**src/rtl/ai_car_pkg.sv**
```systemverilog
// Shared types and constants for the AI traffic car spawn scheduler:
// screen coordinate type, lane x-position table and the scheduler FSM encoding.
package ai_car_pkg;

  typedef logic signed [10:0] coord_t;

  localparam coord_t SPAWN_Y_DEFAULT = -11'sd200;

  localparam logic [10:0] LANE_X [0:3] = '{11'd180, 11'd240, 11'd300, 11'd360};

  typedef enum logic [2:0] {
    IDLE,
    SCAN,
    PICK_LANE,
    ISSUE,
    COOLDOWN
  } spawn_state_t;

  // Lanes beyond the four-entry table continue the same 60-pixel pitch.
  function automatic logic [10:0] lane_x(input logic [2:0] lane);
    if (lane < 3'd4) return LANE_X[lane[1:0]];
    return 11'd180 + 11'd60 * 11'(lane);
  endfunction

endpackage

```
**src/rtl/lane_allocator.sv**
```systemverilog
// Lane occupancy and ownership: one-lane-per-cycle rotating free-lane probe, and lane
// release when the owning car goes inactive (release is applied before allocation).
module lane_allocator #(
  parameter int NUM_CARS  = 4,
  parameter int NUM_LANES = 4,
  localparam int CW = (NUM_CARS > 1) ? $clog2(NUM_CARS) : 1,
  localparam int LW = (NUM_LANES > 1) ? $clog2(NUM_LANES) : 1
)(
  input  logic                 clk,
  input  logic                 resetN,
  input  logic                 clear,
  input  logic [NUM_CARS-1:0]  car_active,
  input  logic                 probe_load,
  input  logic [LW-1:0]        probe_start,
  input  logic                 probe_en,
  input  logic [CW-1:0]        alloc_car,
  input  logic                 drop_en,
  input  logic [CW-1:0]        drop_car,
  output logic [NUM_LANES-1:0] lane_busy,
  output logic [NUM_CARS-1:0]  car_has_lane,
  output logic [LW-1:0]        probe_lane,
  output logic                 probe_free,
  output logic                 probe_last
);

  logic [NUM_CARS-1:0]  active_q;
  logic [NUM_CARS-1:0]  fell;
  logic [CW-1:0]        owner [NUM_LANES];
  logic [NUM_LANES-1:0] busy_kept;
  logic [NUM_LANES-1:0] busy_nxt;
  logic [LW-1:0]        probe_cnt;

  assign fell       = active_q & ~car_active;
  assign probe_free = !busy_kept[probe_lane];
  assign probe_last = (probe_cnt == LW'(NUM_LANES - 1));

  always_comb begin
    busy_kept    = lane_busy;
    car_has_lane = '0;
    for (int l = 0; l < NUM_LANES; l++) begin
      if (fell[owner[l]] || (drop_en && owner[l] == drop_car)) busy_kept[l] = 1'b0;
      if (busy_kept[l]) car_has_lane[owner[l]] = 1'b1;
    end
    busy_nxt = busy_kept;
    if (probe_en && !busy_kept[probe_lane]) busy_nxt[probe_lane] = 1'b1;
  end

  // Activity history survives a game restart so a car falling right after it is still seen.
  always_ff @(posedge clk or negedge resetN) begin
    if (!resetN) active_q <= '0;
    else         active_q <= car_active;
  end

  always_ff @(posedge clk or negedge resetN) begin
    if (!resetN) begin
      lane_busy  <= '0;
      probe_lane <= '0;
      probe_cnt  <= '0;
      for (int l = 0; l < NUM_LANES; l++) owner[l] <= '0;
    end else if (clear) begin
      lane_busy  <= '0;
      probe_lane <= '0;
      probe_cnt  <= '0;
      for (int l = 0; l < NUM_LANES; l++) owner[l] <= '0;
    end else begin
      lane_busy <= busy_nxt;
      if (probe_en && !busy_kept[probe_lane]) owner[probe_lane] <= alloc_car;
      if (probe_load) begin
        probe_lane <= probe_start;
        probe_cnt  <= '0;
      end else if (probe_en) begin
        probe_lane <= probe_lane + 1'b1;
        probe_cnt  <= probe_cnt + 1'b1;
      end
    end
  end

endmodule

```
**src/rtl/ai_car_spawn_scheduler.sv**
```systemverilog
// Spawns AI cars: scans for a free car, allocates a lane, then holds spawn_valid/x/y
// until the car acks (or the ack timer expires); enforces a frame cooldown between spawns.
module ai_car_spawn_scheduler
  import ai_car_pkg::*;
#(
  parameter int     NUM_CARS         = 4,
  parameter int     NUM_LANES        = 4,
  parameter int     SPAWN_GAP_FRAMES = 30,
  parameter int     ACK_TIMEOUT      = 64,
  parameter coord_t SPAWN_Y          = SPAWN_Y_DEFAULT
)(
  input  logic                 clk,
  input  logic                 resetN,
  input  logic                 frame_start,
  input  logic                 game_running,
  input  logic                 game_restart,
  input  logic [10:0]          random,
  input  logic [NUM_CARS-1:0]  car_active,
  input  logic [NUM_CARS-1:0]  spawn_ack,
  output logic [NUM_CARS-1:0]  spawn_valid,
  output logic [10:0]          spawn_x,
  output coord_t               spawn_y,
  output logic [NUM_LANES-1:0] lane_busy,
  output logic [15:0]          spawn_count
);

  localparam int CW  = (NUM_CARS > 1) ? $clog2(NUM_CARS) : 1;
  localparam int LW  = (NUM_LANES > 1) ? $clog2(NUM_LANES) : 1;
  localparam int CDW = $clog2(SPAWN_GAP_FRAMES + 1);
  localparam int TW  = $clog2(ACK_TIMEOUT + 1);
  localparam logic [CW-1:0]  LAST_CAR  = CW'(NUM_CARS - 1);
  localparam logic [CDW-1:0] GAP       = CDW'(SPAWN_GAP_FRAMES);
  localparam logic [TW-1:0]  LAST_WAIT = TW'(ACK_TIMEOUT - 1);

  spawn_state_t        state, state_nxt;
  logic [CW-1:0]       car_idx, sel_car;
  logic [CDW-1:0]      cooldown;
  logic [TW-1:0]       ack_timer;
  logic [NUM_CARS-1:0] car_has_lane;
  logic [LW-1:0]       probe_lane;
  logic                probe_free, probe_last;
  logic                scan_hit, probe_en, alloc, acked, timed_out;
  logic                unused_random;

  assign spawn_y       = SPAWN_Y;
  assign unused_random = ^random[10:LW];

  always_comb begin
    state_nxt = state;
    scan_hit  = 1'b0;
    probe_en  = 1'b0;
    alloc     = 1'b0;
    acked     = 1'b0;
    timed_out = 1'b0;
    case (state)
      IDLE:
        if (frame_start && game_running && cooldown == '0) state_nxt = SCAN;
      SCAN: begin
        scan_hit = !car_active[car_idx] && !car_has_lane[car_idx];
        if (scan_hit)                  state_nxt = PICK_LANE;
        else if (car_idx == LAST_CAR)  state_nxt = IDLE;
      end
      PICK_LANE: begin
        probe_en = 1'b1;
        alloc    = probe_free;
        if (probe_free)      state_nxt = ISSUE;
        else if (probe_last) state_nxt = IDLE;
      end
      ISSUE: begin
        acked     = spawn_ack[sel_car];
        timed_out = !acked && (ack_timer == LAST_WAIT);
        if (acked)          state_nxt = COOLDOWN;
        else if (timed_out) state_nxt = IDLE;
      end
      COOLDOWN:
        if (cooldown == '0 || (frame_start && cooldown == CDW'(1))) state_nxt = IDLE;
      default: state_nxt = IDLE;
    endcase
  end

  always_ff @(posedge clk or negedge resetN) begin
    if (!resetN)           state <= IDLE;
    else if (game_restart) state <= IDLE;
    else                   state <= state_nxt;
  end

  always_ff @(posedge clk or negedge resetN) begin
    if (!resetN) begin
      car_idx     <= '0;
      sel_car     <= '0;
      cooldown    <= '0;
      ack_timer   <= '0;
      spawn_valid <= '0;
      spawn_x     <= '0;
      spawn_count <= '0;
    end else if (game_restart) begin
      car_idx     <= '0;
      sel_car     <= '0;
      cooldown    <= GAP;
      ack_timer   <= '0;
      spawn_valid <= '0;
      spawn_count <= '0;
    end else begin
      car_idx   <= (state == SCAN) ? car_idx + 1'b1 : '0;
      ack_timer <= (state == ISSUE) ? ack_timer + 1'b1 : '0;
      if (scan_hit) sel_car <= car_idx;
      if (alloc) begin
        spawn_valid          <= '0;
        spawn_valid[sel_car] <= 1'b1;
        spawn_x              <= lane_x(3'(probe_lane));
      end
      if (acked || timed_out) spawn_valid <= '0;
      if (acked && spawn_count != 16'hFFFF) spawn_count <= spawn_count + 16'd1;
      // The frame counter runs in every state so a restart cooldown also expires.
      if (acked)                              cooldown <= GAP;
      else if (frame_start && cooldown != '0) cooldown <= cooldown - 1'b1;
    end
  end

  lane_allocator #(
    .NUM_CARS  (NUM_CARS),
    .NUM_LANES (NUM_LANES)
  ) u_lane_allocator (
    .clk          (clk),
    .resetN       (resetN),
    .clear        (game_restart),
    .car_active   (car_active),
    .probe_load   (scan_hit),
    .probe_start  (random[LW-1:0]),
    .probe_en     (probe_en),
    .alloc_car    (sel_car),
    .drop_en      (timed_out),
    .drop_car     (sel_car),
    .lane_busy    (lane_busy),
    .car_has_lane (car_has_lane),
    .probe_lane   (probe_lane),
    .probe_free   (probe_free),
    .probe_last   (probe_last)
  );

endmodule

```
**config.mk**
```make
export PLATFORM = ihp-sg13g2
export DESIGN_NAME = ai_car_spawn_scheduler
export DESIGN_NICKNAME = d
export VERILOG_FILES = /design/src/rtl/ai_car_pkg.sv /design/src/rtl/lane_allocator.sv /design/src/rtl/ai_car_spawn_scheduler.sv
export SDC_FILE = /design/constraint.sdc
export NUM_CORES = 1
export LEC_CHECK = 0
export BUFFER_PORTS_ARGS = -buffer_cell sg13g2_buf_4
export CAP_MARGIN = 20
export CORE_UTILIZATION = 35
export CTS_CLUSTER_SIZE = 5
export DETAILED_ROUTE_END_ITERATION = 16
export GPL_TIMING_DRIVEN = 0
export PLACE_DENSITY_LB_ADDON = 0.2
export SYNTH_ARGS = -nofsm -noshare
export SYNTH_HDL_FRONTEND = slang
export SYNTH_SLANG_ARGS = --single-unit
```
**constraint.sdc**
```tcl
create_clock -name clk -period 2.1 [get_ports clk]
set_clock_uncertainty 0.05 [all_clocks]
set_input_delay 0.525 -clock clk [delete_from_list [all_inputs] [get_ports clk]]
set_output_delay 0.525 -clock clk [all_outputs]
set_load 0.05 [all_outputs]
```
Word level (Yosys, flattened, before mapping)
Index checks and enable logic that the tools add are counted.

Bits in registers: 70. Output and inout bits: 46. Word-level logic and storage cells: 184.

Add/subtract/negate cells: 6. Magnitude comparators: 15. Equality and inequality tests: 18. Multiplexer cells: 81. Bitwise operators: 8. Reductions and logical operators: 40.

Operators with widths (count): $mux W4 (9); $mux W16 (2); $mux W3 (9); $mux W1 (23); $bmux W11 S2 (1); $mux W11 (2); $mux W2 (11); $lt A2 B3 Y1 const B (7); $logic_and A1 B1 Y1 (19); $add A16 B1 Y16 const B (1); $bmux W1 S2 (8); $mux W8 (2); $ne A16 B16 Y1 const B (1); $or A4 B4 Y4 (4); $mux W5 (3); $pmux W3 S5 (1); $mux W7 (2); $demux W1 S2 (6); $ge A2 B1 Y1 const B (6); $ne A4 B4 Y1 const B (3); $reduce_bool A3 Y1 (3); $bwmux W8 (1); $eq A2 B2 Y1 (4); $add A7 B1 Y7 const B (1); other kinds (24) (39).

Depth between registers and ports, before layout
Word-level depth: 22. Gate-level depth with buffers: 11.

Hierarchy
From an unflattened synthesis, not the netlist that was laid out.

Cells, all modules: 413. Area, all modules: 6687.7 sq um.

Modules (own cells, without submodules): ai_car_spawn_scheduler (instances 1, cells an instance 262, area each 4240.2 sq um); lane_allocator (instances 1, cells an instance 151, area each 2447.5 sq um).

Worst setup path after synthesis
OpenSTA, ideal clock, no wires.

Path kind: input port to flip-flop. Start: input port spawn_ack[3]. End: register u_lane_allocator.owner[5] (netlist bit). Setup time: 0.117 ns. Data arrival time: 1.840 ns. Required time: 1.933 ns. Setup slack: 0.093 ns. Stages on the path: 8. Path buffers: 0. Path through: mux4_1 -> nor4_2 -> nand3b_1 -> mux4_1 -> and2_2 -> nand3b_1 -> mux2_1 -> and2_1.

Longest elaborated chain between the ends: 13. Elaborated cells on any way between the ends: 22. Classes of those cells: mux (9); reduce/logical (13).

Ends and longest elaborated chain: start, declared (RTL line ai_car_spawn_scheduler.sv:19) `input logic [NUM_CARS-1:0] spawn_ack,`; $bmux W1 S2 * (RTL line ai_car_spawn_scheduler.sv:70) `acked = spawn_ack[sel_car];`; $mux W1 (implied by the code) * (RTL line ai_car_spawn_scheduler.sv:70); $logic_not A1 Y1 * (RTL line ai_car_spawn_scheduler.sv:71) `timed_out = !acked && (ack_timer == LAST_WAIT);`; $logic_and A1 B1 Y1 * (RTL line ai_car_spawn_scheduler.sv:71); $mux W1 * (RTL line ai_car_spawn_scheduler.sv:55) `case (state)`; $logic_and A1 B1 Y1 (RTL line lane_allocator.sv:41) `if (fell[owner[l]] || (drop_en && owner[l] == drop_car)) busy_kept[l] = 1'b0;`; $logic_or A1 B1 Y1 (RTL line lane_allocator.sv:41); $mux W1 (RTL line lane_allocator.sv:41); $bmux W1 S2 * (RTL line lane_allocator.sv:67) `if (probe_en && !busy_kept[probe_lane]) owner[probe_lane] <= alloc_car;`; $mux W1 (implied by the code) * (RTL line lane_allocator.sv:67); $logic_not A1 Y1 * (RTL line lane_allocator.sv:67); $logic_and A1 B1 Y1 * (RTL line lane_allocator.sv:67); $reduce_bool A2 Y1 (no source line) *; end signal, assigned by index (RTL line lane_allocator.sv:67); end, declared (RTL line lane_allocator.sv:28) `logic [CW-1:0] owner [NUM_LANES];`.

Every way passes the cells marked *; elsewhere a longest branch is shown, timed or not. The select of a mux whose other input is x is not followed. A chain may end at the register's enable or synchronous reset.

Worst setup path after layout
Start: register ack_timer[2]. End: register u_lane_allocator.probe_lane[1].

Longest elaborated chain between the ends: 20. Elaborated cells on any way between the ends: 30. Classes of those cells: eq/ne (1); mux (14); bitwise (3); reduce/logical (12).

Ends and longest elaborated chain: start, declared (RTL line ai_car_spawn_scheduler.sv:38) `logic [TW-1:0] ack_timer;`; start signal, assigned (RTL line ai_car_spawn_scheduler.sv:105) `ack_timer <= (state == ISSUE) ? ack_timer + 1'b1 : '0;`; $eq A7 B6 Y1 * (RTL line ai_car_spawn_scheduler.sv:71); $logic_and A1 B1 Y1 * (RTL line ai_car_spawn_scheduler.sv:71); $mux W1 * (RTL line ai_car_spawn_scheduler.sv:55); $logic_and A1 B1 Y1 (RTL line lane_allocator.sv:41); $logic_or A1 B1 Y1 (RTL line lane_allocator.sv:41); $mux W1 (RTL line lane_allocator.sv:41); $mux W4 (RTL line lane_allocator.sv:42) `if (busy_kept[l]) car_has_lane[owner[l]] = 1'b1;`; $or A4 B4 Y4 (no source line); [4 not listed]; $mux W4 * (RTL line lane_allocator.sv:42); $bmux W1 S2 * (RTL line ai_car_spawn_scheduler.sv:59) `scan_hit = !car_active[car_idx] && !car_has_lane[car_idx];`; $mux W1 (implied by the code) * (RTL line ai_car_spawn_scheduler.sv:59); $logic_not A1 Y1 * (RTL line ai_car_spawn_scheduler.sv:59); $logic_and A1 B1 Y1 * (RTL line ai_car_spawn_scheduler.sv:59); $mux W1 * (RTL line ai_car_spawn_scheduler.sv:55); $mux W2 (RTL line lane_allocator.sv:68) `if (probe_load) begin`; $mux W2 (RTL line lane_allocator.sv:60) `end else if (clear) begin`; end signal, assigned (RTL line lane_allocator.sv:69) `probe_lane <= probe_start;`; end signal, assigned (RTL line lane_allocator.sv:72) `probe_lane <= probe_lane + 1'b1;`; end, declared (RTL line lane_allocator.sv:21) `output logic [LW-1:0] probe_lane,`.

Marks and branches as above.

==> impl_metrics.env <==
export IMPL_status="complete, but fails checks"
export IMPL_violations="fanout limit"
export IMPL_wl_per_cell_um=25.8
export IMPL_maxSlewViolCount=0
export IMPL_min_period_over_period=0.957
export IMPL_pin_count=70
export IMPL_rrSetupSlack_ps=90
export IMPL_placementRows=36
export IMPL_drv_fanout=1
export IMPL_syn_to_final_growth_pct=25.3
export IMPL_path_buf_inv=3
export IMPL_crit_arrival_ps=2150
export IMPL_muxShareOfSynthArea=0.0731
export IMPL_post_route_min_period_ps=2010
export IMPL_clk_latency_ps=330
export IMPL_rsz0062_at_grt="yes"
export IMPL_grt_pass1_wl_um=21700
export IMPL_syn_avg_cell_area_um2=16.2
export IMPL_rr_worst_depth=12
export IMPL_synth_seq_area_share=0.473
export IMPL_critPathMaxFanout=4
export IMPL_p_per_area_nw_per_um2=467
export IMPL_final_util=0.444
export IMPL_initialDrtViolationCount=149
export IMPL_critPathRequiredTime_ps=2240
export IMPL_clkSlewWorstSetupHoldPaths_ps=30
export IMPL_final_area_um2=8300
export IMPL_yosysWarnings=1
export IMPL_layout_filler_cells=1135
export IMPL_synthDistinctLibCells=33
export IMPL_synth_top_area_share=0.473
export IMPL_ys_ff_latch=64
export IMPL_tap_cells=0
export IMPL_globalplace_congestion=0.487
export IMPL_slew_headroom=0.877
export IMPL_antenna_cells=0
export IMPL_die_h_um=173
export IMPL_ant_nets=0
export IMPL_fmax_mhz=498
export IMPL_multi_input_area_um2=3160
export IMPL_synth_cells=409
export IMPL_clockBufferDepth=2
export IMPL_antenna_found_initial=0
export IMPL_synthesis_area_um2=6630
export IMPL_r2r_start="ack_timer[2]"
export IMPL_hp_class="register to register"
export IMPL_cts_made_buffers=17
export IMPL_synthFlopType="dfrbpq_1"
export IMPL_start_util=0.355
export IMPL_synthSimpleGateAreaFrac=0.273
export IMPL_seqCellArea_um2=3150
export IMPL_finalHoldViolations=0
export IMPL_crit_cells=12
export IMPL_synth_compound_area_share=0.0815
export IMPL_synth_top_area_cell="dfrbpq_1"
export IMPL_maxCapViolCount=0
export IMPL_routed_via_density=6.02
export IMPL_irDropWorstVdd_uv=5400
export IMPL_cp_start_kind="register"
export IMPL_gr_total_overflow=0
export IMPL_grt_use_total=0.0657
export IMPL_worst_hold_slack_ps=227
export IMPL_p_leak_nw=694
export IMPL_cp_startpoint="ack_timer[2]"
export IMPL_cts_tree="built"
export IMPL_power_mw=3.88
export IMPL_drc_errors=0
export IMPL_drive_gt1_frac=0.181
export IMPL_synthTopCellsByArea="dfrbpq_1 (47%), nand2_1 (4.7%), mux4_1 (4.0%)"
export IMPL_die_area_um2=29800
export IMPL_cts_root_buf="buf_4"
export IMPL_die_w_um=173
export IMPL_ctsHoldBuffers=0
export IMPL_grt_max_degree=17
export IMPL_critPathKind="register to register"
export IMPL_postPlaceCellArea_um2=7530
export IMPL_holdPathStages=1
export IMPL_cp_cell_sequence="nand4_1, or4_1, buf_4, nor4_2, buf_1, buf_1, o21ai_1, nor4_2, o21ai_1, nand2_2, a22oi_1, a221oi_1"
export IMPL_critPathTopFamily="simple AND/OR/NAND/NOR gates"
export IMPL_vias=3261
export IMPL_portBuffers=44
export IMPL_cts_sinks=64
export IMPL_crit_path_max_incr_delay_ps=230
export IMPL_nets=568
export IMPL_synth_comb_area_leader="simple AND/OR/NAND/NOR gates"
export IMPL_end_kind="register"
export IMPL_cp_slowest_cell="or4_1"
export IMPL_r2r_end="u_lane_allocator.probe_lane[1]"
export IMPL_core_um2=18700
export IMPL_cts_max_level=4
export IMPL_wl_um=14000
export IMPL_setup_viol=0
export IMPL_synth_xor_area_frac=0.0438
export IMPL_grt_pass1_vias=3325
export IMPL_min_from="ack_timer[0]"
export IMPL_hold_end="ack_timer[0]"
export IMPL_dr_pass1_iters=4
export IMPL_worst_slew_pin_slew_ps=308
export IMPL_place_hpwl_um=10600
==> report_power, final <==
group / internal [mW] / switching, mW / total (mW)
registers: 1.88 / 0.106 / 1.98
clock network: 0.573 / 0.341 / 0.915
logic: 0.406 / 0.575 / 0.981
==> worst register-to-register path: stages, from the launching register on <==
cell and delay (ps):
dfrbpq_2 200, nand4_1 150, or4_1 230, buf_4 100, nor4_2 190, buf_1 130
buf_1 80, o21ai_1 80, nor4_2 230, o21ai_1 160, nand2_2 90, a22oi_1 90
a221oi_1 90
==> metal layers <==
metal | up-vias | GRT usage | wire [um]
Metal5 | - | 0 | 6
Metal3 | 68 | 0.105 | 6130
Metal1 | 1734 | - | -
Metal4 | 2 | 0 | 365
Metal2 | 1457 | 0.164 | 7500
==> layout make-up <==
type,instances,share of cell area
multi-input cells,293,0.381
flip-flops and latches,64,0.380
repair buffers,104,0.137
clock buffers,17,0.0472
plain buffers,30,0.0293
tie cells,15,0.0131
inverters,19,0.0125
==> synthesized netlist by cell type (2+ instances only) <==
master / count
a21oi_1: 22
nand2b_1: 13
buf_1: 25
nand3b_1: 7
and3_2: 2
inv_1: 19
and4_1: 2
xnor2_1: 8
nand4_1: 8
dfrbpq_1: 64
o21ai_1: 25
buf_2: 5
nor3_1: 24
nor4_1: 15
nor4_2: 5
nand2_1: 43
xor2_1: 12
nand3_1: 16
mux2_1: 12
nor2_1: 35
a22oi_1: 8
and2_1: 7
or2_1: 6
mux4_1: 7
or4_1: 2
nor2b_1: 10
==> through the flow <==
| stage | setup WS [ps] | std cells | TNS (ps) |
|---|---|---|---|
| final | 90.0 | 542 | 0 |
| after detailed placement | -425 | 489 | -9260 |
| after global placement | -200 | 466 | -3730 |
| after global routing | -81.6 | 542 | -594 |
| after floorplan | 93.1 | 422 | 0 |
| after CTS | 27.0 | 513 | 0 |
==> repair_timing <==
action | in CTS | in global routing
pin swaps | 7 | 11
gates resized for setup | 8 | 18
endpoints found under the hold margin | 0 | 0
setup endpoints to repair | 32 | 33
setup buffers | 7 | 30
==> placed cells by master (no fill, tap or decap), types with 8 or more instances in the layout <==
| cell | synthesis | layout |
|---|---|---|
| nor2b_1 | 10 | 10 |
| a21oi_1 | 22 | 22 |
| nand3_1 | 16 | 16 |
| nor2_1 | 35 | 35 |
| xor2_1 | 12 | 12 |
| buf_4 | 0 | 49 |
| o21ai_1 | 25 | 25 |
| nand2b_1 | 13 | 13 |
| nand4_1 | 8 | 8 |
| nand2_1 | 43 | 41 |
| nor4_1 | 15 | 12 |
| xnor2_1 | 8 | 8 |
| dfrbpq_2 | 0 | 9 |
| dfrbpq_1 | 64 | 55 |
| buf_8 | 1 | 19 |
| mux2_1 | 12 | 12 |
| nor4_2 | 5 | 8 |
| inv_1 | 19 | 19 |
| tielo | 1 | 9 |
| buf_1 | 25 | 76 |
| nor3_1 | 24 | 24 |
| a22oi_1 | 8 | 8 |
==> sequential cells by signal, summed over array words and instances, names as in the netlist <==
| register | cells |
|---|---|
| car_idx | 2 |
| spawn_valid | 4 |
| spawn_x | 5 |
| u_lane_allocator.probe_cnt | 2 |
| sel_car | 2 |
| ack_timer | 7 |
| spawn_count | 16 |
| u_lane_allocator.active_q | 4 |
| u_lane_allocator.probe_lane | 2 |
| cooldown | 5 |
| u_lane_allocator.lane_busy | 4 |
| u_lane_allocator.owner | 8 |
| state | 3 |
==> kinds of logic after synthesis <==
logic type | after synthesis
compound gates | 57
buf+inv | 50
mux | 19
flops | 64
simple gates | 197
other cells | 2
xor+xnor | 20
==> how the worst max path moves through the flow <==
stage | end | slack, ps
2_1_floorplan | u_lane_allocator.owner[5] | 90
3_3_place_gp | u_lane_allocator.probe_lane[1] | -200
3_5_place_dp | spawn_count[3] | -430
4_1_cts | spawn_valid[0] | 30
5_1_grt | u_lane_allocator.probe_lane[0] | -80
6_report | u_lane_allocator.probe_lane[1] | 90
No activity file was read; power rests on OpenSTA's default activity.
